### src/rtl/pc_seq_pkg.sv
// pc_seq_pkg: shared state encoding and constants for the program-counter sequencer.
package pc_seq_pkg;
  typedef enum logic [2:0] {BOOT, FETCH, EXECUTE, HALT, ERROR} state_t;
  localparam int PC_INC = 4;
  localparam logic [31:0] RESET_PC_DEF = 32'h0000_0000;
endpackage

### src/rtl/pc_next_calc.sv
// pc_next_calc: resolves the next PC from branch/zero and flags misaligned taken targets.
module pc_next_calc import pc_seq_pkg::*; #(
  parameter int XLEN = 32
) (
  input  logic [XLEN-1:0] pc_i,
  input  logic            branch_i,
  input  logic            zero_i,
  input  logic [XLEN-1:0] offset_i,
  output logic [XLEN-1:0] next_pc_o,
  output logic            sel_o,
  output logic            misaligned_o
);
  assign sel_o        = branch_i & zero_i;
  assign next_pc_o    = sel_o ? pc_i + offset_i : pc_i + XLEN'(PC_INC);
  assign misaligned_o = sel_o & |offset_i[1:0];
endmodule

### src/rtl/pc_sequencer.sv
// pc_sequencer: owns the PC and steps fetch -> execute -> PC update,
// with a fetch-latency watchdog, halt/restart and a retired-instruction counter.
module pc_sequencer import pc_seq_pkg::*; #(
  parameter int              XLEN          = 32,
  parameter logic [XLEN-1:0] RESET_PC      = XLEN'(RESET_PC_DEF),
  parameter int              FETCH_TIMEOUT = 255,
  parameter int              TW            = 8,
  parameter int              CW            = 32
) (
  input  logic            clk,
  input  logic            rst_n,
  input  logic            start,
  input  logic            fetch_ack,
  input  logic            exec_done,
  input  logic            branch,
  input  logic            zero,
  input  logic [XLEN-1:0] branch_offset,
  input  logic            halt_req,
  output logic [XLEN-1:0] pc,
  output logic            fetch_req,
  output logic            exec_en,
  output logic            taken,
  output logic [CW-1:0]   retired,
  output logic            halted,
  output logic            error
);
  state_t          state_q, state_d;
  logic [XLEN-1:0] pc_q, pc_d, next_pc;
  logic [TW-1:0]   timer_q, timer_d;
  logic [CW-1:0]   retired_q, retired_d;
  logic            taken_q, taken_d, error_q, error_d, sel, misaligned;

  pc_next_calc #(.XLEN(XLEN)) u_next (
    .pc_i(pc_q), .branch_i(branch), .zero_i(zero), .offset_i(branch_offset),
    .next_pc_o(next_pc), .sel_o(sel), .misaligned_o(misaligned)
  );

  always_comb begin
    state_d   = state_q;
    pc_d      = pc_q;
    timer_d   = timer_q;
    retired_d = retired_q;
    taken_d   = 1'b0;
    error_d   = error_q;
    case (state_q)
      BOOT, HALT: state_d = start ? FETCH : state_q;
      FETCH: begin
        // ack on the last allowed cycle still wins over the timeout
        if (fetch_ack) begin
          state_d = EXECUTE;
          timer_d = '0;
        end else if (timer_q == TW'(FETCH_TIMEOUT - 1)) begin
          state_d = ERROR;
          error_d = 1'b1;
        end else timer_d = timer_q + TW'(1);
      end
      EXECUTE: begin
        if (exec_done) begin
          if (halt_req) begin
            pc_d      = pc_q + XLEN'(PC_INC);
            retired_d = retired_q + CW'(1);
            state_d   = HALT;
          end else if (misaligned) begin
            state_d = ERROR;
            error_d = 1'b1;
          end else begin
            pc_d      = next_pc;
            taken_d   = sel;
            retired_d = retired_q + CW'(1);
            state_d   = FETCH;
          end
        end
      end
      ERROR: state_d = ERROR;
      default: begin
        state_d = ERROR;
        error_d = 1'b1;
      end
    endcase
  end

  always_ff @(posedge clk or negedge rst_n) begin
    if (!rst_n) begin
      state_q   <= BOOT;
      pc_q      <= RESET_PC;
      timer_q   <= '0;
      retired_q <= '0;
      taken_q   <= 1'b0;
      error_q   <= 1'b0;
    end else begin
      state_q   <= state_d;
      pc_q      <= pc_d;
      timer_q   <= timer_d;
      retired_q <= retired_d;
      taken_q   <= taken_d;
      error_q   <= error_d;
    end
  end

  assign pc        = pc_q;
  assign taken     = taken_q;
  assign retired   = retired_q;
  assign error     = error_q;
  assign fetch_req = state_q == FETCH;
  assign exec_en   = state_q == EXECUTE;
  assign halted    = state_q == HALT;
endmodule

### config.mk
export PLATFORM = asap7
export DESIGN_NAME = pc_sequencer
export DESIGN_NICKNAME = d
export VERILOG_FILES = /design/src/rtl/pc_seq_pkg.sv /design/src/rtl/pc_next_calc.sv /design/src/rtl/pc_sequencer.sv
export SDC_FILE = /design/constraint.sdc
export NUM_CORES = 1
export LEC_CHECK = 0
export BUFFER_PORTS_ARGS = -buffer_cell BUFx4_ASAP7_75t_R
export CORE_MARGIN = 3
export CORE_UTILIZATION = 30
export CORNER = BC
export DETAILED_ROUTE_END_ITERATION = 12
export PLACE_DENSITY = 0.6
export SYNTH_ARGS = -nofsm -noshare
export SYNTH_HDL_FRONTEND = slang
export SYNTH_SLANG_ARGS = --single-unit
### constraint.sdc
# times in ps, capacitances in fF
create_clock -name clk -period 456 [get_ports clk]
set_input_delay 22.8 -clock clk [delete_from_list [all_inputs] [get_ports clk]]
set_output_delay 22.8 -clock clk [all_outputs]
set_load 1 [all_outputs]
### asap7_excerpts/config.mk
# Excerpt of asap7/config.mk
# A value set with ?= is a default, which the design's own settings replace.
export DONT_USE_CELLS          = *x1p*_ASAP7* *xp*_ASAP7*
export DONT_USE_CELLS          += SDF* ICG*
export MIN_ROUTING_LAYER       ?= M2
export MIN_CLK_ROUTING_LAYER   ?= M4
export MAX_ROUTING_LAYER       ?= M7
### asap7_excerpts/tech.lef
# Excerpt of asap7/lef/asap7_tech_1x_201209.lef
LAYER M2
  TYPE ROUTING ;
  DIRECTION HORIZONTAL ;
  WIDTH 0.018 ;
  PITCH 0.045 0.036 ;
END M2
LAYER M3
  TYPE ROUTING ;
  DIRECTION VERTICAL ;
  PITCH 0.036 ;
  WIDTH 0.018 ;
END M3
LAYER M4
  TYPE ROUTING ;
  DIRECTION HORIZONTAL ;
  PITCH 0.048 ;
  WIDTH 0.024 ;
END M4
LAYER M5
  TYPE ROUTING ;
  DIRECTION VERTICAL ;
  PITCH 0.048 ;
  WIDTH 0.024 ;
END M5
LAYER M6
  TYPE ROUTING ;
  DIRECTION HORIZONTAL ;
  PITCH 0.064 ;
  WIDTH 0.032 ;
END M6
LAYER M7
  TYPE ROUTING ;
  DIRECTION VERTICAL ;
  PITCH 0.064 ;
  WIDTH 0.032 ;
  TYPE ROUTING ;
  DIRECTION VERTICAL ;
END M7
# Excerpt of asap7/lef/asap7sc7p5t_28_R_1x_220121a.lef
SITE asap7sc7p5t
  CLASS CORE ;
  SIZE 0.054 BY 0.270 ;
END asap7sc7p5t
### asap7_excerpts/setRC.tcl
# Excerpt of asap7/setRC.tcl
# kohm/um and fF/um, for estimates until the routed wires are extracted.
set_layer_rc -layer M2 -resistance 4.62311E-02 -capacitance 1.84542E-01
set_layer_rc -layer M3 -resistance 3.63251E-02 -capacitance 1.53955E-01
set_layer_rc -layer M4 -resistance 2.03083E-02 -capacitance 1.89434E-01
set_layer_rc -layer M5 -resistance 1.93005E-02 -capacitance 1.71593E-01
set_layer_rc -layer M6 -resistance 1.18619E-02 -capacitance 1.76146E-01
set_layer_rc -layer M7 -resistance 1.25311E-02 -capacitance 1.47030E-01
set_wire_rc -signal -resistance 3.23151E-02 -capacitance 1.73323E-01
set_wire_rc -clock -resistance 5.13971E-02 -capacitance 1.44549E-01
### asap7_excerpts/cells.lib
/* Parts of the Liberty data used for synthesis and timing (excerpt, values as in the source).
   Cells: for some kinds of gate, the type with the most instances after synthesis. It also covers
   part of the worst setup path after layout. Delay tables are given for some arcs of that path, cut
   to the rows and columns near its slews and loads. Of an arc's conditions, only those that set its
   delay on the path are kept. Further tables are examples, with their first few index points only.
   All files have the units and conditions of the first. Other cells, attributes and tables are
   omitted. */
/* asap7/lib/NLDM/asap7sc7p5t_INVBUF_RVT_FF_nldm_220122.lib.gz */
library (asap7sc7p5t_INVBUF_RVT_FF_nldm_211120) {
  delay_model : table_lookup;
  capacitive_load_unit (1,ff);
  leakage_power_unit : "1pW";
  time_unit : "1ps";
  voltage_unit : "1V";
  input_threshold_pct_fall : 50;
  input_threshold_pct_rise : 50;
  nom_temperature : 0;
  nom_voltage : 0.77;
  output_threshold_pct_fall : 50;
  output_threshold_pct_rise : 50;
  slew_lower_threshold_pct_fall : 10;
  slew_lower_threshold_pct_rise : 10;
  slew_upper_threshold_pct_fall : 90;
  slew_upper_threshold_pct_rise : 90;
  operating_conditions (PVT_0P77V_0C) {
    process : 1;
    temperature : 0;
    voltage : 0.77;
  }
  cell (INVx1_ASAP7_75t_R) {
    area : 0.04374;
    leakage_power () {
      value : 32.6162;
    }
    pin (Y) {
      direction : output;
      function : "!A";
    }
    pin (A) {
      direction : input;
      capacitance : 0.683716;
    }
  }
}
/* asap7/lib/NLDM/asap7sc7p5t_OA_RVT_FF_nldm_211120.lib.gz */
library (asap7sc7p5t_OA_RVT_FF_nldm_211120) {
  lu_table_template (delay_template_7x7_x1) {
    variable_1 : input_net_transition;
    variable_2 : total_output_net_capacitance;
  }
  cell (OAI22x1_ASAP7_75t_R) {
    area : 0.1458;
    pin (Y) {
      direction : output;
      function : "(!A1 * !A2) + (!B1 * !B2)";
      timing () {
        related_pin : "A2";
        timing_sense : negative_unate;
        timing_type : combinational;
        when : "(!A1 * B1 * !B2)";
        cell_rise (delay_template_7x7_x1) {
          index_1 ("10, 20, 40");
          index_2 ("0.72, 1.44");
          values ( \
            "8.87031, 10.8412", \
            "11.1002, 13.6362", \
            "14.253, 17.5424" \
          );
        }
      }
    }
    pin (A1) {
      direction : input;
      capacitance : 1.19764;
    }
    pin (A2) {
      direction : input;
      capacitance : 1.33519;
    }
    pin (B1) {
      direction : input;
      capacitance : 1.10439;
    }
    pin (B2) {
      direction : input;
      capacitance : 1.24926;
    }
  }
}
/* asap7/lib/NLDM/asap7sc7p5t_SIMPLE_RVT_FF_nldm_211120.lib.gz */
library (asap7sc7p5t_SIMPLE_RVT_FF_nldm_250407) {
  lu_table_template (delay_template_7x7) {
    variable_1 : input_net_transition;
    variable_2 : total_output_net_capacitance;
  }
  power_lut_template (power_template_7x7) {
    variable_1 : input_transition_time;
    variable_2 : total_output_net_capacitance;
  }
  cell (AND2x2_ASAP7_75t_R) {
    area : 0.08748;
    cell_leakage_power : 91.3895;
    leakage_power () {
      value : 91.3895;
    }
    pin (Y) {
      direction : output;
      function : "(A * B)";
    }
    pin (A) {
      direction : input;
      capacitance : 0.565527;
    }
    pin (B) {
      direction : input;
      capacitance : 0.577011;
    }
  }
  cell (OR2x2_ASAP7_75t_R) {
    area : 0.08748;
    pin (Y) {
      direction : output;
      function : "(A) + (B)";
      timing () {
        related_pin : "B";
        timing_sense : positive_unate;
        timing_type : combinational;
        cell_fall (delay_template_7x7) {
          index_1 ("20, 40");
          index_2 ("1.44, 2.88, 5.76");
          values ( \
            "20.7449, 23.1828, 27.2918", \
            "25.3558, 27.8826, 32.067" \
          );
        }
      }
    }
    pin (A) {
      direction : input;
      capacitance : 0.574119;
    }
    pin (B) {
      direction : input;
      capacitance : 0.572042;
    }
  }
  cell (OR4x1_ASAP7_75t_R) {
    area : 0.10206;
    pin (Y) {
      direction : output;
      function : "(A) + (B) + (C) + (D)";
      timing () {
        related_pin : "D";
        timing_sense : positive_unate;
        timing_type : combinational;
        cell_fall (delay_template_7x7) {
          index_1 ("10, 20, 40, 80");
          index_2 ("1.44, 2.88, 5.76");
          values ( \
            "29.148, 33.85, 41.7729", \
            "30.6621, 35.3639, 43.2724", \
            "33.0999, 37.8695, 45.8455", \
            "36.5843, 41.473, 49.6212" \
          );
        }
      }
    }
    pin (A) {
      direction : input;
      capacitance : 0.65693;
    }
    pin (B) {
      direction : input;
      capacitance : 0.613645;
    }
    pin (C) {
      direction : input;
      capacitance : 0.612334;
    }
    pin (D) {
      direction : input;
      capacitance : 0.630443;
    }
  }
  cell (OR5x1_ASAP7_75t_R) {
    area : 0.11664;
    pin (Y) {
      direction : output;
      function : "(A) + (B) + (C) + (D) + (E)";
      timing () {
        related_pin : "E";
        timing_sense : positive_unate;
        timing_type : combinational;
        cell_fall (delay_template_7x7) {
          index_1 ("5, 10, 20");
          index_2 ("2.88, 5.76");
          values ( \
            "39.835, 48.3359", \
            "40.6736, 49.1681", \
            "42.1233, 50.6051" \
          );
        }
      }
    }
    pin (A) {
      direction : input;
      capacitance : 0.56734;
    }
    pin (B) {
      direction : input;
      capacitance : 0.522478;
    }
    pin (C) {
      direction : input;
      capacitance : 0.520474;
    }
    pin (D) {
      direction : input;
      capacitance : 0.52088;
    }
    pin (E) {
      direction : input;
      capacitance : 0.561649;
    }
  }
  cell (XNOR2x1_ASAP7_75t_R) {
    area : 0.17496;
    pin (Y) {
      direction : output;
      function : "(A * B) + (!A * !B)";
      timing () {
        related_pin : "B";
        timing_sense : positive_unate;
        timing_type : combinational;
        when : "A";
        cell_fall (delay_template_7x7) {
          index_1 ("10, 20, 40");
          index_2 ("0.72, 1.44, 2.88");
          values ( \
            "14.4769, 16.2106, 19.374", \
            "17.4439, 19.1772, 22.3421", \
            "21.6984, 23.4853, 26.6843" \
          );
        }
      }
    }
    pin (A) {
      direction : input;
      capacitance : 1.68122;
    }
    pin (B) {
      direction : input;
      capacitance : 1.69924;
    }
  }
  cell (XNOR2x2_ASAP7_75t_R) {
    area : 0.16038;
    cell_leakage_power : 154.365;
    leakage_power () {
      value : 154.365;
    }
    pin (Y) {
      direction : output;
      function : "(A * B) + (!A * !B)";
      internal_power () {
        related_pin : "B";
        rise_power (power_template_7x7) {
          index_1 ("5, 10, 20");
          index_2 ("1.44, 2.88, 5.76");
          values ( \
            "1.28126, 1.30148, 1.31864", \
            "1.26902, 1.28803, 1.30624", \
            "1.2616, 1.28099, 1.29937" \
          );
        }
      }
    }
    pin (A) {
      direction : input;
      capacitance : 1.08224;
    }
    pin (B) {
      direction : input;
      capacitance : 1.01434;
    }
  }
}
/* asap7/lib/NLDM/asap7sc7p5t_SEQ_RVT_FF_nldm_220123.lib */
library (asap7sc7p5t_SEQ_RVT_FF_nldm_220123) {
  lu_table_template (delay_template_7x7) {
    variable_1 : input_net_transition;
    variable_2 : total_output_net_capacitance;
  }
  power_lut_template (passive_power_template_7x1) {
    variable_1 : input_transition_time;
  }
  cell (DFFASRHQNx1_ASAP7_75t_R) {
    area : 0.37908;
    leakage_power () {
      value : 190.671;
    }
    pin (QN) {
      direction : output;
      function : "IQN";
      timing () {
        related_pin : "CLK";
        timing_sense : non_unate;
        timing_type : rising_edge;
        cell_fall (delay_template_7x7) {
          index_1 ("20, 40");
          index_2 ("2.88, 5.76, 11.52");
          values ( \
            "51.0991, 60.73, 76.2625", \
            "55.2367, 64.8754, 80.4174" \
          );
        }
      }
    }
    pin (CLK) {
      direction : input;
      capacitance : 0.503152;
      internal_power () {
        when : "(!D * !RESETN * !SETN * !QN)";
        rise_power (passive_power_template_7x1) {
          index_1 ("5, 10");
          values ( \
            "0.3345, 0.32966" \
          );
        }
      }
    }
    pin (D) {
      direction : input;
      capacitance : 0.623429;
    }
    pin (RESETN) {
      direction : input;
      capacitance : 0.802909;
    }
    pin (SETN) {
      direction : input;
      capacitance : 1.16446;
    }
    ff (IQN,IQNN) {
      clear : "!SETN";
      clocked_on : "CLK";
      next_state : "!D";
      preset : "!RESETN";
    }
  }
}
## Word level (Yosys, flattened, before mapping)

Index checks and enable logic that the tools add are counted.

| operators by class | value |
|---|---|
| eq/ne operators | 14 |
| add/subtract/negate cells | 4 |
| bitwise logic cells | 3 |
| reduce and logical (&&, ||, !) cells | 8 |
| muxes and demuxes | 24 |

Operators with widths:

| kind | count |
|---|---|
| $mux 32 | 5 |
| $add 32x1->32 const B | 1 |
| $add 32x3->32 const B | 1 |
| $add 32x32->32 | 1 |
| $mux 3 | 6 |
| $mux 8 | 2 |
| $ne 2x2->1 const B | 6 |
| $mux 1 | 9 |
| $pmux 3 s3 | 1 |
| $add 8x1->8 const B | 1 |
| $eq 8x8->1 const B | 1 |
| $eq 3x2->1 const B | 2 |
| $reduce_and 3->1 | 2 |
| $reduce_and 6->1 | 1 |
| $ne 2x1->1 const B | 2 |
| $reduce_or 2->1 | 2 |
| $eq 3x1->1 const B | 1 |
| $eq 3x3->1 const B | 1 |
| $logic_not 3->1 | 1 |
| $ne 3x2->1 const B | 1 |
| $pmux 1 s3 | 1 |
| $reduce_or 3->1 | 1 |
| $and 1x1->1 | 2 |
| $reduce_and 2->1 | 1 |
| $not 1->1 | 1 |

| storage, ports and cells | value |
|---|---|
| word-level logic and storage cells | 59 |
| bits of input ports | 40 |
| bits in registers | 77 |

## Longest topological paths before layout

| depth | value |
|---|---|
| word-level depth | 6 |
| gate-level depth with buffers | 12 |

## Hierarchy

A second synthesis with hierarchy kept.

| unflattened totals | value |
|---|---|
| cells, all modules | 957 |
| area, all modules | 119.352 um2 |

Modules (own cells, without submodules):

| module | area each (um2) | sequential area each (um2) | cells each | instances |
|---|---|---|---|---|
| pc_sequencer | 69.999 | 29.189 | 524 | 1 |
| pc_next_calc | 49.353 | 0.000 | 433 | 1 |

## Least setup slack after synthesis

Ideal clock, no wire load.

| timing | value |
|---|---|
| kind | reg-to-reg |
| start point | register pc_q[3] (netlist: pc[3]) |
| end point | register pc_q[31] (netlist: pc[31]) |
| data arrival time | 358.2 ps |
| clock period less this slack | 374.0 ps |
| slack | 82.0 ps |
| library setup time | 15.8 ps |
| path buffers | 0 |
| cell stages (with the launch flop) | 11 |
| cell sequence | DFFASRHQNx1 -> OR4x1 -> OR5x1 -> OR5x1 -> OR4x1 -> OR3x2 -> OR2x2 -> OR5x1 -> XNOR2x1 -> OA211x2 -> OAI22x1 |

| between the ends | value |
|---|---|
| longest elaborated chain between the ends | 4 |
| elaborated cells on any way between the ends | 5 |
| those cells by class | 2 x add/sub; 3 x mux |

RTL lines:

| element | line | text |
|---|---|---|
| from (decl) | pc_sequencer.sv:28 | `logic [XLEN-1:0] pc_q, pc_d, next_pc;` |
| from (signal assigned) | pc_sequencer.sv:92 | `pc_q <= pc_d;` |
| $add 32x3->32 / $add 32x32->32 (equally long branches) | pc_next_calc.sv:14, pc_sequencer.sv:60 |  |
| $mux 32 | pc_next_calc.sv:14 | `assign next_pc_o = sel_o ? pc_i + offset_i : pc_i + XLEN'(PC_INC);` |
| $mux 32 | pc_sequencer.sv:63 | `end else if (misaligned) begin` |
| $mux 32 (*) | pc_sequencer.sv:59 | `if (halt_req) begin` |

Every way passes the cells marked *; elsewhere a longest branch is shown, timed or not. The select of a mux whose other input is x is not followed.
A chain may end at the register's enable or synchronous reset.

## Worst setup path after layout

| timing | value |
|---|---|
| start point | register pc_q[2] (netlist: pc[2]) |
| end point | register pc_q[31] (netlist: pc[31]) |

Same word-level chain as after synthesis.

## Cells and area after synthesis, for the excerpt's cell types

Cells by type:

| cell type | count | total area (um2) |
|---|---|---|
| INVx1 | 95 | 4.155 |
| XNOR2x2 | 87 | 13.953 |
| DFFASRHQNx1 | 77 | 29.189 |
| AND2x2 | 64 | 5.599 |
| OR2x2 | 24 | 2.100 |
| OR4x1 | 18 | 1.837 |
| OR5x1 | 12 | 1.400 |
| XNOR2x1 | 2 | 0.350 |
| OAI22x1 | 2 | 0.292 |
| types not in the excerpt (32) | 354 | 36.814 |
| all cells | 735 | 95.689 |

## Cell delays on the worst setup path of the routed design

With extracted wires. A load is pins plus wire; the timer also models wire resistance, so a delay can differ from the table's value at that load.

| start of the path | value |
|---|---|
| kind | reg-to-reg |
| clock arrival at the launching flip-flop | 49.8 ps |

Arc by arc:

| cell type | timing arc | edge in and out | wire delay to the input (ps) | slew at the input (ps) | load capacitance (fF) | arc delay (ps) |
|---|---|---|---|---|---|---|
| DFFASRHQNx1 | CLK->QN | rise->fall | 0.0 | 21.4 | 5.27 | 59.2 |
| OR4x1 | A->Y | fall->fall | 0.4 | 39.9 | 3.91 | 40.6 |
| OR5x1 | C->Y | fall->fall | 0.8 | 27.7 | 5.03 | 48.0 |
| OR5x1 | D->Y | fall->fall | 0.9 | 35.4 | 3.98 | 46.8 |
| OR4x1 | D->Y | fall->fall | 1.0 | 30.3 | 2.61 | 35.7 |
| OR3x2 | C->Y | fall->fall | 0.2 | 20.6 | 5.41 | 33.9 |
| OR2x2 | B->Y | fall->fall | 0.8 | 21.8 | 3.86 | 24.8 |
| OR5x1 | E->Y | fall->fall | 0.4 | 14.8 | 3.54 | 43.1 |
| XNOR2x1 | B->Y | fall->fall | 0.4 | 27.2 | 0.76 | 19.1 |
| OA211x2 | A2->Y | fall->fall | 0.1 | 11.9 | 1.37 | 24.0 |
| OAI22x1 | A2->Y | fall->rise | 0.1 | 12.2 | 0.71 | 9.3 |

| end of the path | value |
|---|---|
| data arrival time | 439.4 ps |
| data required time | 494.7 ps |
| slack | 55.3 ps |

==> run_results.csv <==
group,metric,value,unit
synth,synth_seq_cells,77,
synth,synth_ff_type,"DFFASRHQNx1",
synth,ys_seq_area_frac,0.305,
timing,holdWs,-2.49,ps
clocking,cts_buffer_depth,2,
floorplanning,core,313,um2
timing,slew_headroom,0.390,
critical_path,r2r_slack,55,ps
route,drt-initial-drc-count,142,
global_route,grt.overflow.total,0,
floorplanning,initial_core_util,0.306,
critical_path,cp-end-kind,"flop",
route,m2Wirelength,961,um
clocking,cts_hold_buf,3,
clocking,cts_setup_buffers,0,
timing,final_max_slew_viol_count,0,
timing,rsz0062_at_grt,"no",
worst_hold_path,hold_class,"input pin to asynchronous set/reset pin",
critical_path,cpLargestDelayFamily,"simple AND/OR/NAND/NOR gates",
timing,fin_crit,401,ps
floorplanning,die_y,23.9,um
synth,synth_area_per_cell,0.130,um2
outcome,violations,"negative hold slack",
synth,synthTopCellsByArea,"DFFASRHQNx1, XNOR2x2, AND2x2",
critical_path,path_buf_inv,0,
power_and_ir_drop,power_per_cell_area,7520,nW/um2
power_and_ir_drop,finalPower,0.866,mW
route,drtAntennaViolNets,0,
timing,finalCritPeriodShare,0.879,
critical_path,crit_arrival,439,ps
clocking,cts_max_level,3,
power_and_ir_drop,cellLeakagePower,74.0,nW
synth,synth_area,95.7,um2
critical_path,critPathLaunchType,"flop",
synth,synth_cells,735,
critical_path,worstPathMaxFanout,6,
critical_path,path_class,"flop to flop",
clocking,numCtsBuffers,9,
floorplanning,fp.dieArea,569,um2
synth,synthTopCellsByCount,"INVx1, XNOR2x2, DFFASRHQNx1, AND2x2, AO21x1",
clocking,path_clk_slew,24,ps
timing,hold_violations,1,
placed_design,globalplace.congestion,0.541,
cells_and_area,num-nets-final,955,
floorplanning,io-pin-count,109,
global_route,track_usage,0.0507,
route,wl_per_cell,2.31,um
cells_and_area,antenna_cells,0,
synth,synth_warnings,1,
route,vias,7281,
global_route,first_global_vias,6567,
critical_path,crit_required,495,ps
clocking,cts_tree,"done",
route,drtPass1Iterations,4,
clocking,clock_sinks,77,
synth,synth.top_cell.area_share,0.305,
synth,synth.distinct_cells,41,
outcome,status,"finished with violations",
timing,finalSetupViolations,0,
timing,finClkSkew,5.05,ps
placed_design,portBuffers,108,
critical_path,cp_cell_sequence,"OR4x1 > OR5x1 > OR5x1 > OR4x1 > OR3x2 > OR2x2 > OR5x1 > XNOR2x1 > OA211x2 > OAI22x1",
synth,synthArstFlopShare,1.00,
placed_design,dpl.hpwl,1.94,mm
timing,tightest_slew,195,ps
clocking,post_cts_resized,0,
synth,yosysMostFrequentCell,"INVx1",
critical_path,crit_path_frequent_cell,"OR5x1",
route,wl,2.42,mm
clocking,cts_root_buffer,"BUFx4",
run,drv_cap,0,
synth,synth_top_area_cell,"DFFASRHQNx1",
floorplanning,die_w,23.9,um
cells_and_area,fin_util,0.368,
timing,finalSetupTns,0,ps
power_and_ir_drop,irDropWorstVdd,2.26,mV
global_route,grt_first_pass_wirelength,3.64,mm
route,wl_m4,244,um
route,vias_per_cell,6.93,
global_route,grt_max_degree,78,
route,wl_m3,1.10,mm
clocking,worstSkewPairLatency,52,ps
cells_and_area,drive_above_1_share,0.416,
critical_path,slowest_delay,59,ps
timing,fmax,2500,MHz
cells_and_area,syn2layout_area_growth,20.4,%
critical_path,slowest_stage,"DFFASRHQNx1",
floorplanning,std_cell_rows,65,
route,drcViolationCount,0,
==> cell type report <==
| type | count | area [um2] |
|---|---|---|
| repair buffers | 114 | 11.5 |
| flip-flops and latches | 77 | 29.2 |
| well taps | 130 | 3.79 |
| clock inverters | 7 | 1.62 |
| fillers | 1573 | 198 |
| tie cells | 77 | 3.37 |
| multi-input cells | 540 | 60.6 |
| inverters | 96 | 4.23 |
| clock buffers | 9 | 0.919 |
==> flip-flops by register name (all words and copies together) (netlist names) <==
name,count
taken,1
timer_q,8
state_q,3
pc,32
error,1
retired,32
==> worst paths after layout <==
kind                            cells after the start              start                 endpoint
max in group asynchronous                           2              rst_n  retired[16]$_DFFE_PN0P_
min in group clk                                    4          fetch_ack   timer_q[3]$_DFFE_PN0P_
worst max register to register                     10  pc[2]$_DFFE_PN0P_       pc[31]$_DFFE_PN0P_
worst min-delay path                                2              rst_n        pc[0]$_DFFE_PN0P_
worst min register to register                      1  pc[0]$_DFFE_PN0P_        pc[0]$_DFFE_PN0P_
worst max-delay path                               10  pc[2]$_DFFE_PN0P_       pc[31]$_DFFE_PN0P_
==> routing by layer <==
metal	vias to the layer above	track usage	part of all wire
M1	2792	-	-
M2	4101	0.111	0.40
M3	307	0.0956	0.45
M4	79	0.0228	0.10
M5	2	0.0181	0.050
M6	0	0	0
M7	-	0	0
==> power breakdown <==
| group | internal, mW | total, mW | leakage (nW) | switching (mW) |
|---|---|---|---|---|
| Clock | 0.0621 | 0.179 | 1.32 | 0.117 |
| Sequential | 0.233 | 0.287 | 8.60 | 0.0536 |
| Combinational | 0.224 | 0.400 | 64.1 | 0.176 |
==> cells in the final DEF (no fill, tap or decap), drive strengths merged, types with 15 or more instances in the layout <==
cell	netlist	final
BUF	21	123
INV	96	99
XNOR2	89	89
DFFASRHQN	77	77
TIEHI	1	77
AND2	64	64
AO21	50	50
OR3	43	43
NAND2	37	37
AND3	34	34
OR2	24	24
OA211	23	23
NOR2	21	21
OA21	20	20
OR4	18	18
OAI21	17	17
MAJ	15	15
==> metrics by stage <==
step | instance area (um2) | setup slack (ps) | instances
after floorplan | 99.0 | 82.0 | 811
after global placement | 112 | 60.6 | 1031
after detailed placement | 112 | 58.2 | 1031
after CTS | 115 | 55.5 | 1050
after global routing | 115 | 45.7 | 1050
final | 115 | 55.3 | 1050
==> logic make-up after synthesis <==
kind of cell,synth area share
AOI/OAI and AO/OA,0.185
xor gates and xnor gates,0.170
adders and majority gates,0.0206
buffers and inverters,0.0613
DFF,0.305
other,0.000457
and+or+nand+nor,0.258
==> worst register-to-register path: stages, from the launching register on <==
cell and delay [ps]:
DFFASRHQNx1 59, OR4x1 41, OR5x1 49, OR5x1 48
OR4x1 37, OR3x2 34, OR2x2 26, OR5x1 44
XNOR2x1 19, OA211x2 24, OAI22x1 9
Power figures use the tool's default switching activity.
